<file path="config.mk">
export PLATFORM = ihp-sg13g2
export DESIGN_NAME = pipe_stage_chain
export DESIGN_NICKNAME = d
export VERILOG_FILES = /design/src/rtl/pipe_stage_chain.sv
export SDC_FILE = /design/constraint.sdc
export NUM_CORES = 1
export LEC_CHECK = 0
export BUFFER_PORTS_ARGS = -buffer_cell sg13g2_buf_2
export CAP_MARGIN = 40
export CORE_MARGIN = 24
export CORE_UTILIZATION = 53
export DETAILED_ROUTE_END_ITERATION = 6
export GPL_TIMING_DRIVEN = 0
export PLACE_DENSITY = 0.8
export SLEW_MARGIN = 40
export SYNTH_ARGS = -nofsm -noshare
export SYNTH_HDL_FRONTEND = slang
export SYNTH_SLANG_ARGS = --single-unit
export TNS_END_PERCENT = 50
</file>
<file path="constraint.sdc">
create_clock -name clk -period 2.33 [get_ports clk]
set_input_delay 0.466 -clock clk [delete_from_list [all_inputs] [get_ports clk]]
set_output_delay 0.466 -clock clk [all_outputs]
set_load 0.01 [all_outputs]
</file>
<file path="src/rtl/pipe_stage_chain.sv">
// Multi-stage pipeline register chain with freeze (stall), flush (kill) and
// saturating stall/flush/bubble statistics counters.
module pipe_stage_chain #(
  parameter int unsigned DATA_W     = 32,
  parameter int unsigned PC_W       = 32,
  parameter int unsigned DEPTH      = 2,
  parameter int unsigned CNT_W      = 16,
  parameter int unsigned FLUSH_ZERO = 1
) (
  input  logic              clk,
  input  logic              rst,
  input  logic              freeze,
  input  logic              flush,
  input  logic              in_valid,
  input  logic [PC_W-1:0]   in_pc,
  input  logic [DATA_W-1:0] in_data,
  output logic              out_valid,
  output logic [PC_W-1:0]   out_pc,
  output logic [DATA_W-1:0] out_data,
  output logic [3:0]        occupancy,
  output logic [CNT_W-1:0]  stall_cnt,
  output logic [CNT_W-1:0]  flush_cnt,
  output logic [CNT_W-1:0]  bubble_cnt
);

  typedef struct packed {
    logic              valid;
    logic [PC_W-1:0]   pc;
    logic [DATA_W-1:0] data;
  } stage_t;

  localparam logic [CNT_W-1:0] CNT_MAX = '1;

  stage_t           r_stage [DEPTH];
  logic [CNT_W-1:0] r_stall_cnt;
  logic [CNT_W-1:0] r_flush_cnt;
  logic [CNT_W-1:0] r_bubble_cnt;

  stage_t           w_in;
  logic             w_advance;
  logic             w_stall;
  logic             w_bubble;
  logic [3:0]       w_occ;

  // Bubbles enter with pc/data forced to zero so they are recognisable downstream.
  always_comb begin
    w_in.valid = in_valid;
    w_in.pc    = in_valid ? in_pc   : '0;
    w_in.data  = in_valid ? in_data : '0;
  end

  assign w_advance = ~freeze & ~flush;
  assign w_stall   = freeze & ~flush;
  assign w_bubble  = w_advance & ~in_valid;

  // Stage chain: reset > flush > freeze > advance.
  always_ff @(posedge clk) begin
    if (rst) begin
      for (int i = 0; i < DEPTH; i++) begin
        r_stage[i] <= '0;
      end
    end else if (flush) begin
      for (int i = 0; i < DEPTH; i++) begin
        r_stage[i].valid <= 1'b0;
        if (FLUSH_ZERO != 0) begin
          r_stage[i].pc   <= '0;
          r_stage[i].data <= '0;
        end
      end
    end else if (!freeze) begin
      r_stage[0] <= w_in;
      for (int i = 1; i < DEPTH; i++) begin
        r_stage[i] <= r_stage[i-1];
      end
    end
  end

  // Saturating statistics counters.
  always_ff @(posedge clk) begin
    if (rst) begin
      r_stall_cnt  <= '0;
      r_flush_cnt  <= '0;
      r_bubble_cnt <= '0;
    end else begin
      if (w_stall && (r_stall_cnt != CNT_MAX)) begin
        r_stall_cnt <= r_stall_cnt + CNT_W'(1);
      end
      if (flush && (r_flush_cnt != CNT_MAX)) begin
        r_flush_cnt <= r_flush_cnt + CNT_W'(1);
      end
      if (w_bubble && (r_bubble_cnt != CNT_MAX)) begin
        r_bubble_cnt <= r_bubble_cnt + CNT_W'(1);
      end
    end
  end

  // Popcount of stage valid bits; driven only from registers.
  always_comb begin
    w_occ = '0;
    for (int i = 0; i < DEPTH; i++) begin
      w_occ = w_occ + 4'(r_stage[i].valid);
    end
  end

  assign out_valid  = r_stage[DEPTH-1].valid;
  assign out_pc     = r_stage[DEPTH-1].pc;
  assign out_data   = r_stage[DEPTH-1].data;
  assign occupancy  = w_occ;
  assign stall_cnt  = r_stall_cnt;
  assign flush_cnt  = r_flush_cnt;
  assign bubble_cnt = r_bubble_cnt;

endmodule

</file>
<file path="ihp-sg13g2_excerpts/config.mk">
# From ihp-sg13g2/config.mk (excerpt)
# A value set with ?= is a default, which the design's own settings replace.
export DONT_USE_CELLS += \
sg13g2_lgcp_1 \
sg13g2_sighold \
sg13g2_slgcp_1 \
sg13g2_dfrbp_2
export IO_PLACER_V ?= Metal2
export IO_PLACER_H ?= Metal3
export MIN_ROUTING_LAYER    ?= Metal2
export MAX_ROUTING_LAYER    ?= Metal5
</file>
<file path="ihp-sg13g2_excerpts/tech.lef">
# From ihp-sg13g2/lef/sg13g2_tech.lef (excerpt)
LAYER Metal2
  TYPE ROUTING ;
  DIRECTION VERTICAL ;
  PITCH 0.48 ;
  WIDTH 0.20 ;
END Metal2
LAYER Metal3
  TYPE ROUTING ;
  DIRECTION HORIZONTAL ;
  PITCH 0.42 ;
  WIDTH 0.20 ;
END Metal3
LAYER Metal4
  TYPE ROUTING ;
  DIRECTION VERTICAL ;
  PITCH 0.48 ;
  WIDTH 0.20 ;
END Metal4
LAYER Metal5
  TYPE ROUTING ;
  DIRECTION HORIZONTAL ;
  PITCH 0.42 ;
  WIDTH 0.20 ;
END Metal5
# From ihp-sg13g2/lef/sg13g2_stdcell.lef (excerpt)
SITE CoreSite
  CLASS CORE ;
  SIZE 0.48 BY 3.78 ;
END CoreSite
</file>
<file path="ihp-sg13g2_excerpts/setRC.tcl">
# From ihp-sg13g2/setRC.tcl (excerpt)
# Resistance in kohm and capacitance in pF, per um of wire. Final timing uses extracted values instead.
set_layer_rc -layer Metal2 -resistance 2.53519E-03 -capacitance 1.69121E-04
set_layer_rc -layer Metal3 -resistance 1.54329E-03 -capacitance 1.82832E-04
set_layer_rc -layer Metal4 -resistance 6.31424E-04 -capacitance 1.66454E-04
set_layer_rc -layer Metal5 -resistance 6.84051E-04 -capacitance 8.57431E-05
set_wire_rc -signal -resistance 2.07259E-03 -capacitance 1.73072E-04
set_wire_rc -clock -resistance 2.48603E-03 -capacitance 1.44812E-04
</file>
<file path="ihp-sg13g2_excerpts/cells.lib">
/* Excerpt of the cell library that the flow read, with its values unchanged. Cells: for some kinds
   of gate, the type with the most instances after synthesis. It also covers part of the worst setup
   path after synthesis. Delay tables are given for some arcs of that path, cut to the rows and
   columns near its slews and loads. Of an arc's conditions, only those that set its delay on the
   path are kept. Everything else is left out. */
/* ihp-sg13g2/lib/sg13g2_stdcell_typ_1p20V_25C.lib */
library (sg13g2_stdcell_typ_1p20V_25C) {
  delay_model : table_lookup;
  capacitive_load_unit (1,pf);
  leakage_power_unit : "1pW";
  time_unit : "1ns";
  voltage_unit : "1V";
  nom_temperature : 25;
  nom_voltage : 1.2;
  operating_conditions (sg13g2_stdcell_typ_1p20V_25C) {
    process : 1;
    temperature : 25;
    voltage : 1.2;
  }
  lu_table_template (TIMING_DELAY_7x7ds1) {
    variable_1 : input_net_transition;
    variable_2 : total_output_net_capacitance;
  }
  cell (sg13g2_a22oi_1) {
    area : 10.8486;
    cell_leakage_power : 138.865;
    pin (Y) {
      direction : "output";
      function : "!((A1*A2)+(B1*B2))";
    }
    pin (A1) {
      direction : "input";
      capacitance : 0.00310361;
    }
    pin (A2) {
      direction : "input";
      capacitance : 0.00309569;
    }
    pin (B1) {
      direction : "input";
      capacitance : 0.00303787;
    }
    pin (B2) {
      direction : "input";
      capacitance : 0.00301539;
    }
  }
  cell (sg13g2_buf_16) {
    area : 45.36;
    pin (X) {
      direction : "output";
      function : "A";
      timing () {
        related_pin : "A";
        timing_sense : positive_unate;
        timing_type : combinational;
        cell_fall (TIMING_DELAY_7x7ds1) {
          index_1 ("0.0186, 0.0966, 0.174");
          index_2 ("0.001, 0.3744, 0.624");
          values ( \
            "0.0631229, 0.12956, 0.165312", \
            "0.100157, 0.167888, 0.203552", \
            "0.124746, 0.194519, 0.230303" \
          );
        }
      }
    }
    pin (A) {
      direction : "input";
      capacitance : 0.0170499;
    }
  }
  cell (sg13g2_buf_4) {
    area : 14.5152;
    pin (X) {
      direction : "output";
      function : "A";
      timing () {
        related_pin : "A";
        timing_sense : positive_unate;
        timing_type : combinational;
        cell_fall (TIMING_DELAY_7x7ds1) {
          index_1 ("0.0186, 0.0966");
          index_2 ("0.001, 0.0936");
          values ( \
            "0.0624446, 0.126646", \
            "0.0998451, 0.165055" \
          );
        }
      }
    }
    pin (A) {
      direction : "input";
      capacitance : 0.00370215;
    }
  }
  cell (sg13g2_dfrbpq_1) {
    area : 48.9888;
    cell_leakage_power : 510.516;
    pin (Q) {
      direction : "output";
      function : "IQ";
    }
    pin (CLK) {
      direction : "input";
      capacitance : 0.00276968;
    }
    pin (D) {
      direction : "input";
      capacitance : 0.00141962;
    }
    pin (RESET_B) {
      direction : "input";
      capacitance : 0.00508666;
    }
    ff (IQ,IQN) {
      clear : "RESET_B'";
      clocked_on : "CLK";
      next_state : "D";
    }
  }
  cell (sg13g2_inv_1) {
    area : 5.4432;
    cell_leakage_power : 63.0032;
    pin (Y) {
      direction : "output";
      function : "!(A)";
    }
    pin (A) {
      direction : "input";
      capacitance : 0.00286745;
    }
  }
  cell (sg13g2_mux2_1) {
    area : 18.144;
    pin (X) {
      direction : "output";
      function : "(!S*A0)+(S*A1)";
      timing () {
        related_pin : "S";
        timing_sense : negative_unate;
        timing_type : combinational;
        when : "(A0 * !A1)";
        cell_fall (TIMING_DELAY_7x7ds1) {
          index_1 ("0.0966, 0.174");
          index_2 ("0.001, 0.0234, 0.039");
          values ( \
            "0.171992, 0.237997, 0.274246", \
            "0.193266, 0.259153, 0.295551" \
          );
        }
      }
    }
    pin (A0) {
      direction : "input";
      capacitance : 0.00278055;
    }
    pin (A1) {
      direction : "input";
      capacitance : 0.00288461;
    }
    pin (S) {
      direction : "input";
      capacitance : 0.00505031;
    }
  }
  cell (sg13g2_nand3_1) {
    area : 9.072;
    pin (Y) {
      direction : "output";
      function : "!(A*B*C)";
      timing () {
        related_pin : "B";
        timing_sense : negative_unate;
        timing_type : combinational;
        cell_fall (TIMING_DELAY_7x7ds1) {
          index_1 ("0.0966, 0.174, 0.3294");
          index_2 ("0.001, 0.0234");
          values ( \
            "0.0793009, 0.223065", \
            "0.0964369, 0.254611", \
            "0.119542, 0.308527" \
          );
        }
      }
    }
    pin (A) {
      direction : "input";
      capacitance : 0.00287977;
    }
    pin (B) {
      direction : "input";
      capacitance : 0.00300949;
    }
    pin (C) {
      direction : "input";
      capacitance : 0.00297917;
    }
  }
  cell (sg13g2_nor2_1) {
    area : 7.2576;
    cell_leakage_power : 82.9235;
    pin (Y) {
      direction : "output";
      function : "!(A+B)";
    }
    pin (A) {
      direction : "input";
      capacitance : 0.00304068;
    }
    pin (B) {
      direction : "input";
      capacitance : 0.00291906;
    }
  }
  cell (sg13g2_nor4_2) {
    area : 21.7728;
    pin (Y) {
      direction : "output";
      function : "!(A+B+C+D)";
      timing () {
        related_pin : "B";
        timing_sense : negative_unate;
        timing_type : combinational;
        cell_rise (TIMING_DELAY_7x7ds1) {
          index_1 ("0.0186, 0.0966");
          index_2 ("0.001, 0.0468, 0.078");
          values ( \
            "0.106402, 0.381209, 0.565723", \
            "0.131772, 0.407908, 0.592791" \
          );
        }
      }
    }
    pin (A) {
      direction : "input";
      capacitance : 0.00575888;
    }
    pin (B) {
      direction : "input";
      capacitance : 0.00571716;
    }
    pin (C) {
      direction : "input";
      capacitance : 0.00567206;
    }
    pin (D) {
      direction : "input";
      capacitance : 0.00553397;
    }
  }
}
</file>
# [Word-level counts from Yosys, hierarchy flattened]
# Memories as Yosys holds them, arrays and structs flattened.
# Index checks and enable logic that the tools add are counted.
[word_totals] regBits=48 mem_bits_rw=130 out_inout_bits=117 elab_cells=55 memories=1
[memory_table] name="r_stage" words=2 word_bits=65 read_ports=2 rd_ports_with_merged_regs=0 write_ports=2 line="34" source="stage_t r_stage [DEPTH];"
[classes] n_addsub=4 eq_ne=3 muxes=23 bitwise_logic=18 n_reduce_logical=3
[op_table] operator="32-bit 2-to-1 mux" n=10
[op_table] operator="16-bit by 1-bit adder with 16-bit output (second input constant)" n=3
[op_table] operator="16-bit inequality test (second input constant)" n=3
[op_table] operator="1-bit 2-to-1 mux" n=13
[op_table] operator="1-bit OR" n=12
[op_table] operator="1-bit AND" n=3
[op_table] operator="1-bit logical AND" n=3
[op_table] operator="1-bit inverter" n=3
[op_table] operator="1-bit by 1-bit adder with 2-bit output" n=1

# [Logic depth before layout (Yosys ltp)]
[logic_depth] depth_word=5 ltp_mapped=8 depth_no_buf=4

# [Worst setup path after synthesis]
# No wires, ideal clock.
[synth_path] path_type="in2reg" startpoint="in flush" endpoint="reg r_bubble_cnt[10], in the netlist bubble_cnt[10]" arrival_ps=1166 slack_ps=1043 stages=6 cell_sequence="buf_16 -> nor3_2 -> nand3_1 -> buf_4 -> nor4_2 -> mux2_1"
[synth_between] elab_chain_cells=4
[synth_rtl] element="from (decl)" line="13" source="input logic flush,"
[synth_rtl] element="1-bit inverter" line="52" source="assign w_advance = ~freeze & ~flush;"
[synth_rtl] element="1-bit AND" line="52"
[synth_rtl] element="1-bit AND" line="54" source="assign w_bubble = w_advance & ~in_valid;"
[synth_rtl] element="1-bit logical AND" line="91" source="if (w_bubble && (r_bubble_cnt != CNT_MAX)) begin"
[synth_rtl] element="to (signal assigned)" line="92" source="r_bubble_cnt <= r_bubble_cnt + CNT_W'(1);"
[synth_rtl] element="to (decl)" line="37" source="logic [CNT_W-1:0] r_bubble_cnt;"
# No other way between the ends.
# A chain may end at the register's enable or synchronous reset.

# [Cells and area after synthesis, for the excerpt's cell types]
[synth_cell_usage] cell="dfrbpq_1" n=178 total_area_um2=8720.0
[synth_cell_usage] cell="inv_1" n=143 total_area_um2=778.4
[synth_cell_usage] cell="a22oi_1" n=129 total_area_um2=1399.5
[synth_cell_usage] cell="nor2_1" n=27 total_area_um2=196.0
[synth_cell_usage] cell="nand3_1" n=20 total_area_um2=181.4
[synth_cell_usage] cell="buf_4" n=12 total_area_um2=174.2
[synth_cell_usage] cell="mux2_1" n=11 total_area_um2=199.6
[synth_cell_usage] cell="nor4_2" n=3 total_area_um2=65.3
[synth_cell_usage] cell="buf_16" n=1 total_area_um2=45.4
[synth_cell_usage] cell="types not in the excerpt (24)" n=206 total_area_um2=2224.5
[synth_cell_usage] cell="all cells" n=730 total_area_um2=13984.1

# [Worst setup path after synthesis, arc by arc]
# No wires, ideal clock.
[synth_launch] path_type="in2reg" input_arrival_ns=0.4660
[synth_arcs] cell="buf_16" pins="A to X" edges="fall to fall" input_transition_ns=0.0000 fanout=10 load_cap_pF=0.0357 cell_delay_ns=0.0604 t_out_ns=0.5264
[synth_arcs] cell="nor3_2" pins="C to Y" edges="fall to rise" input_transition_ns=0.0220 fanout=6 load_cap_pF=0.0175 cell_delay_ns=0.1222 t_out_ns=0.6486
[synth_arcs] cell="nand3_1" pins="B to Y" edges="rise to fall" input_transition_ns=0.1441 fanout=1 load_cap_pF=0.0036 cell_delay_ns=0.1072 t_out_ns=0.7558
[synth_arcs] cell="buf_4" pins="A to X" edges="fall to fall" input_transition_ns=0.0689 fanout=5 load_cap_pF=0.0179 cell_delay_ns=0.0984 t_out_ns=0.8542
[synth_arcs] cell="nor4_2" pins="B to Y" edges="fall to rise" input_transition_ns=0.0303 fanout=1 load_cap_pF=0.0051 cell_delay_ns=0.1348 t_out_ns=0.9890
[synth_arcs] cell="mux2_1" pins="S to X" edges="rise to fall" input_transition_ns=0.1091 fanout=1 load_cap_pF=0.0014 cell_delay_ns=0.1767 t_out_ns=1.1657
[synth_path_end] arrival_ns=1.1657 required_ns=2.2082 slack_ns=1.0425

==> results.toml <==
[floorplan]
die_y_um = 210
start_util_pct = 54.3
dieArea_um2 = 44300
io-pin-count = 186
num_rows = 42
fp.dieW_um = 210
nWellTaps = 0
core_area_um2 = 25800

[worst_setup_path]
worstPathRequired_ps = 2580
worstSetupPathType = "in2reg"
rr_startpoint = "flush_cnt[0]"
path_max_fanout = 8
worstSetupStartpoint = "flush"
path_delay_family = "buffers and inverters"
cp_common_cell = "buf_1"
cp_cell_sequence = "buf_16 -> buf_1 -> nor2b_2 -> and2_1 -> buf_2 -> buf_8 -> buf_1 -> buf_4 -> buf_1 -> a22oi_1 -> inv_1"
crit_path_top_delay_cell = "buf_1"
arrival_ps = 2070
slowest_delay_ps = 330
cp_num_buf_inv = 8
cp-start-kind = "input port"
critPathCaptureType = "register"

[clocking]
htreeDepth = 5
cts_tree = "built"
post-cts-setup-buffers = 0
cts_made_buffers = 49
postCtsHoldBufs = 0
clock_latency_ps = 370
cts-root-buf = "buf_8"
clkTransAtPathRegs_ps = 30
cts_buffer_depth = 3
clock-sinks = 178
ctsResizeCount = 0

[yosys]
synth-xor-area-share_pct = 0.519
yosysWarnings = 1
synth_comb_area_leader = "compound AO/OA/AOI/OAI gates"
synth-compound-area-share_pct = 13.3
syn_avg_cell_area_um2 = 19.2
syn_area_um2 = 14000
ys_types = 33
synth.mux.area_fraction_pct = 1.43
yosysSeqAreaShare_pct = 62.4
synth.ff_latch_count = 178
syn_inst = 730
synth-simple-area-share_pct = 11.7

[drt]
via_per_inst = 5.31
totalWireLength_mm = 30.8
post_drt_wl_per_cell_um = 25.9
dr.first_iter.drc_count = 386
ant_nets = 0
vias = 6326
dr.pass1.iters = 7
drc_errors = 0

[power]
combinationalPowerShare_pct = 3.1
power_density_nw_per_um2 = 398
leakage_nw = 574
swShare_pct = 15.2
p_sw_w = 0.00113
peakVddDrop_uv = 13500
pwr-share-seq_pct = 56.5
pwr-share-clk_pct = 40.4
power_w = 0.00747
intPower_w = 0.00634

[sta]
slew_headroom_pct = 84.0
period_share_pct = 78.2
clock-skew-final_ps = 4.55
holdWs_ps = 275
worst_slew_pin_slew_ps = 401
fmax_mhz = 549
rsz0062_at_grt = "no"
finalHoldViolCount = 0
setup_viol = 0
layout_setup_ws_ps = 507
tns_ps = 0
fin_crit_ps = 1820
drv_slew = 0
drv_fanout = 1

[placed_design]
io_buffers = 181
place.gp.congestion = 0.552
dp_slack_ps = 129
dp.final_hpwl_mm = 24.0

[finish]
final_nets = 1249
drive_above_1_share_pct = 23.3
synthToLayoutAreaGrowth_pct = 34.3
post-route-util_pct = 73.0
layout_common_cells = "buf_2 (196), dfrbpq_1 (178), tiehi (178)"
seq_area_um2 = 8720
mostFrequentLayoutCell = "buf_2"
fillers = 1090
multi_input_area_um2 = 3770
insertedDiodeCount = 0

[status]
violations = "fanout limit"
outcome = "finished, violations left"

[global_route]
grt.total_usage_pct = 9.24
grt_start_max_net_pins = 17
grt-ovfl-total = 0
grt_antenna_before_repair = 0
grt_pass1_vias = 6585
grt_pass1_wl_mm = 46.9

[hold_path]
min_from = "in_pc[2]"
hp-class = "in2reg"

[run]
maxCapViolCount = 0
## flip-flops by register name, indices dropped and copies added (netlist names)
name	flops
stall_cnt	16
r_stage	130
flush_cnt	16
bubble_cnt	16
## worst paths after layout
path / to / slack (ps) / cells after the start
max reg2reg: flush_cnt[11] / 1070 / 6
min: r_stage[0][34] / 280 / 3
min reg2reg: r_stage[1][41] / 300 / 2
max: r_stage[0][26] / 510 / 11
## through the flow
step           instances  cell area [µm²]
6_report            1192            18800
5_1_grt             1192            18800
4_1_cts             1192            18800
3_5_place_dp        1129            17200
3_3_place_gp        1089            16900
2_1_floorplan        908            15300
## cells by family (layout without fill, tap and decap cells)
kind of cell | Yosys count | after routing
compound gates | 178 | 178
xor+xnor | 5 | 5
buf+inv | 197 | 481
flops | 178 | 178
mux | 11 | 11
other cells | 2 | 180
simple gates | 159 | 159
## routing by layer
metal   part of all wire (%)  wire length [µm]  global-route usage (%)  vias up
Metal2                    55             16800                    23.6     2818
Metal4                   2.5               760                   0.196        2
Metal1                     -                 -                       -     3379
Metal5                 0.019                 6                       0        -
Metal3                    43             13300                    14.2      127
## final cells by class
type                       instances  share of cell area [%]
clock buffer                      49                    8.00
clock inverter                    14                   0.405
tie                              180                    6.95
multi-input combinational        353                    20.1
sequential                       178                    46.4
timing repair buffer             221                    10.3
buffer                            54                    3.77
inverter                         143                    4.14
## cell usage after synthesis
cell      number  area, µm²
a21o_1         2       25.4
a21oi_1       28        254
a21oi_2        1       14.5
a221oi_1       1       14.5
a22oi_1      129       1400
and2_1         9       81.6
and3_1        10        127
and4_1        10        145
buf_1         16        116
buf_16         1       45.4
buf_2         15        136
buf_4         12        174
buf_8         10        236
dfrbpq_1     178       8720
inv_1        143        778
mux2_1        11        200
nand2_1       10       72.6
nand3_1       20        181
nand3b_1       2       25.4
nand4_1       17        185
nor2_1        27        196
nor2b_1       12        109
nor2b_2        1       12.7
nor3_1        22        200
nor3_2         5       81.6
nor4_2         3       65.3
o21ai_1       17        154
or3_1          7       88.9
or4_1          4       58.1
tiehi          1       7.26
tielo          1       7.26
xnor2_1        2       29.0
xor2_1         3       43.5
## worst register-to-register path: cells and delay by family, from the launching register on
| family | cells | stage delay, ps |
|---|---|---|
| AO/OA/AOI/OAI | 1 | 80 |
| buffers and inverters | 2 | 270 |
| flip-flops | 1 | 260 |
| AND/OR/NAND/NOR | 3 | 530 |
## power by group through the flow
stage / Clock (W) / Combinational (W) / Sequential [W]
2_1_floorplan: 0 / 0.000118 / 0.00425
3_3_place_gp: 0 / 0.000204 / 0.00425
3_5_place_dp: 0 / 0.000221 / 0.00425
4_1_cts: 0.00305 / 0.000224 / 0.00422
5_1_grt: 0.00319 / 0.000256 / 0.00422
6_report: 0.00302 / 0.000229 / 0.00422
(Power assumes the default switching activity.)
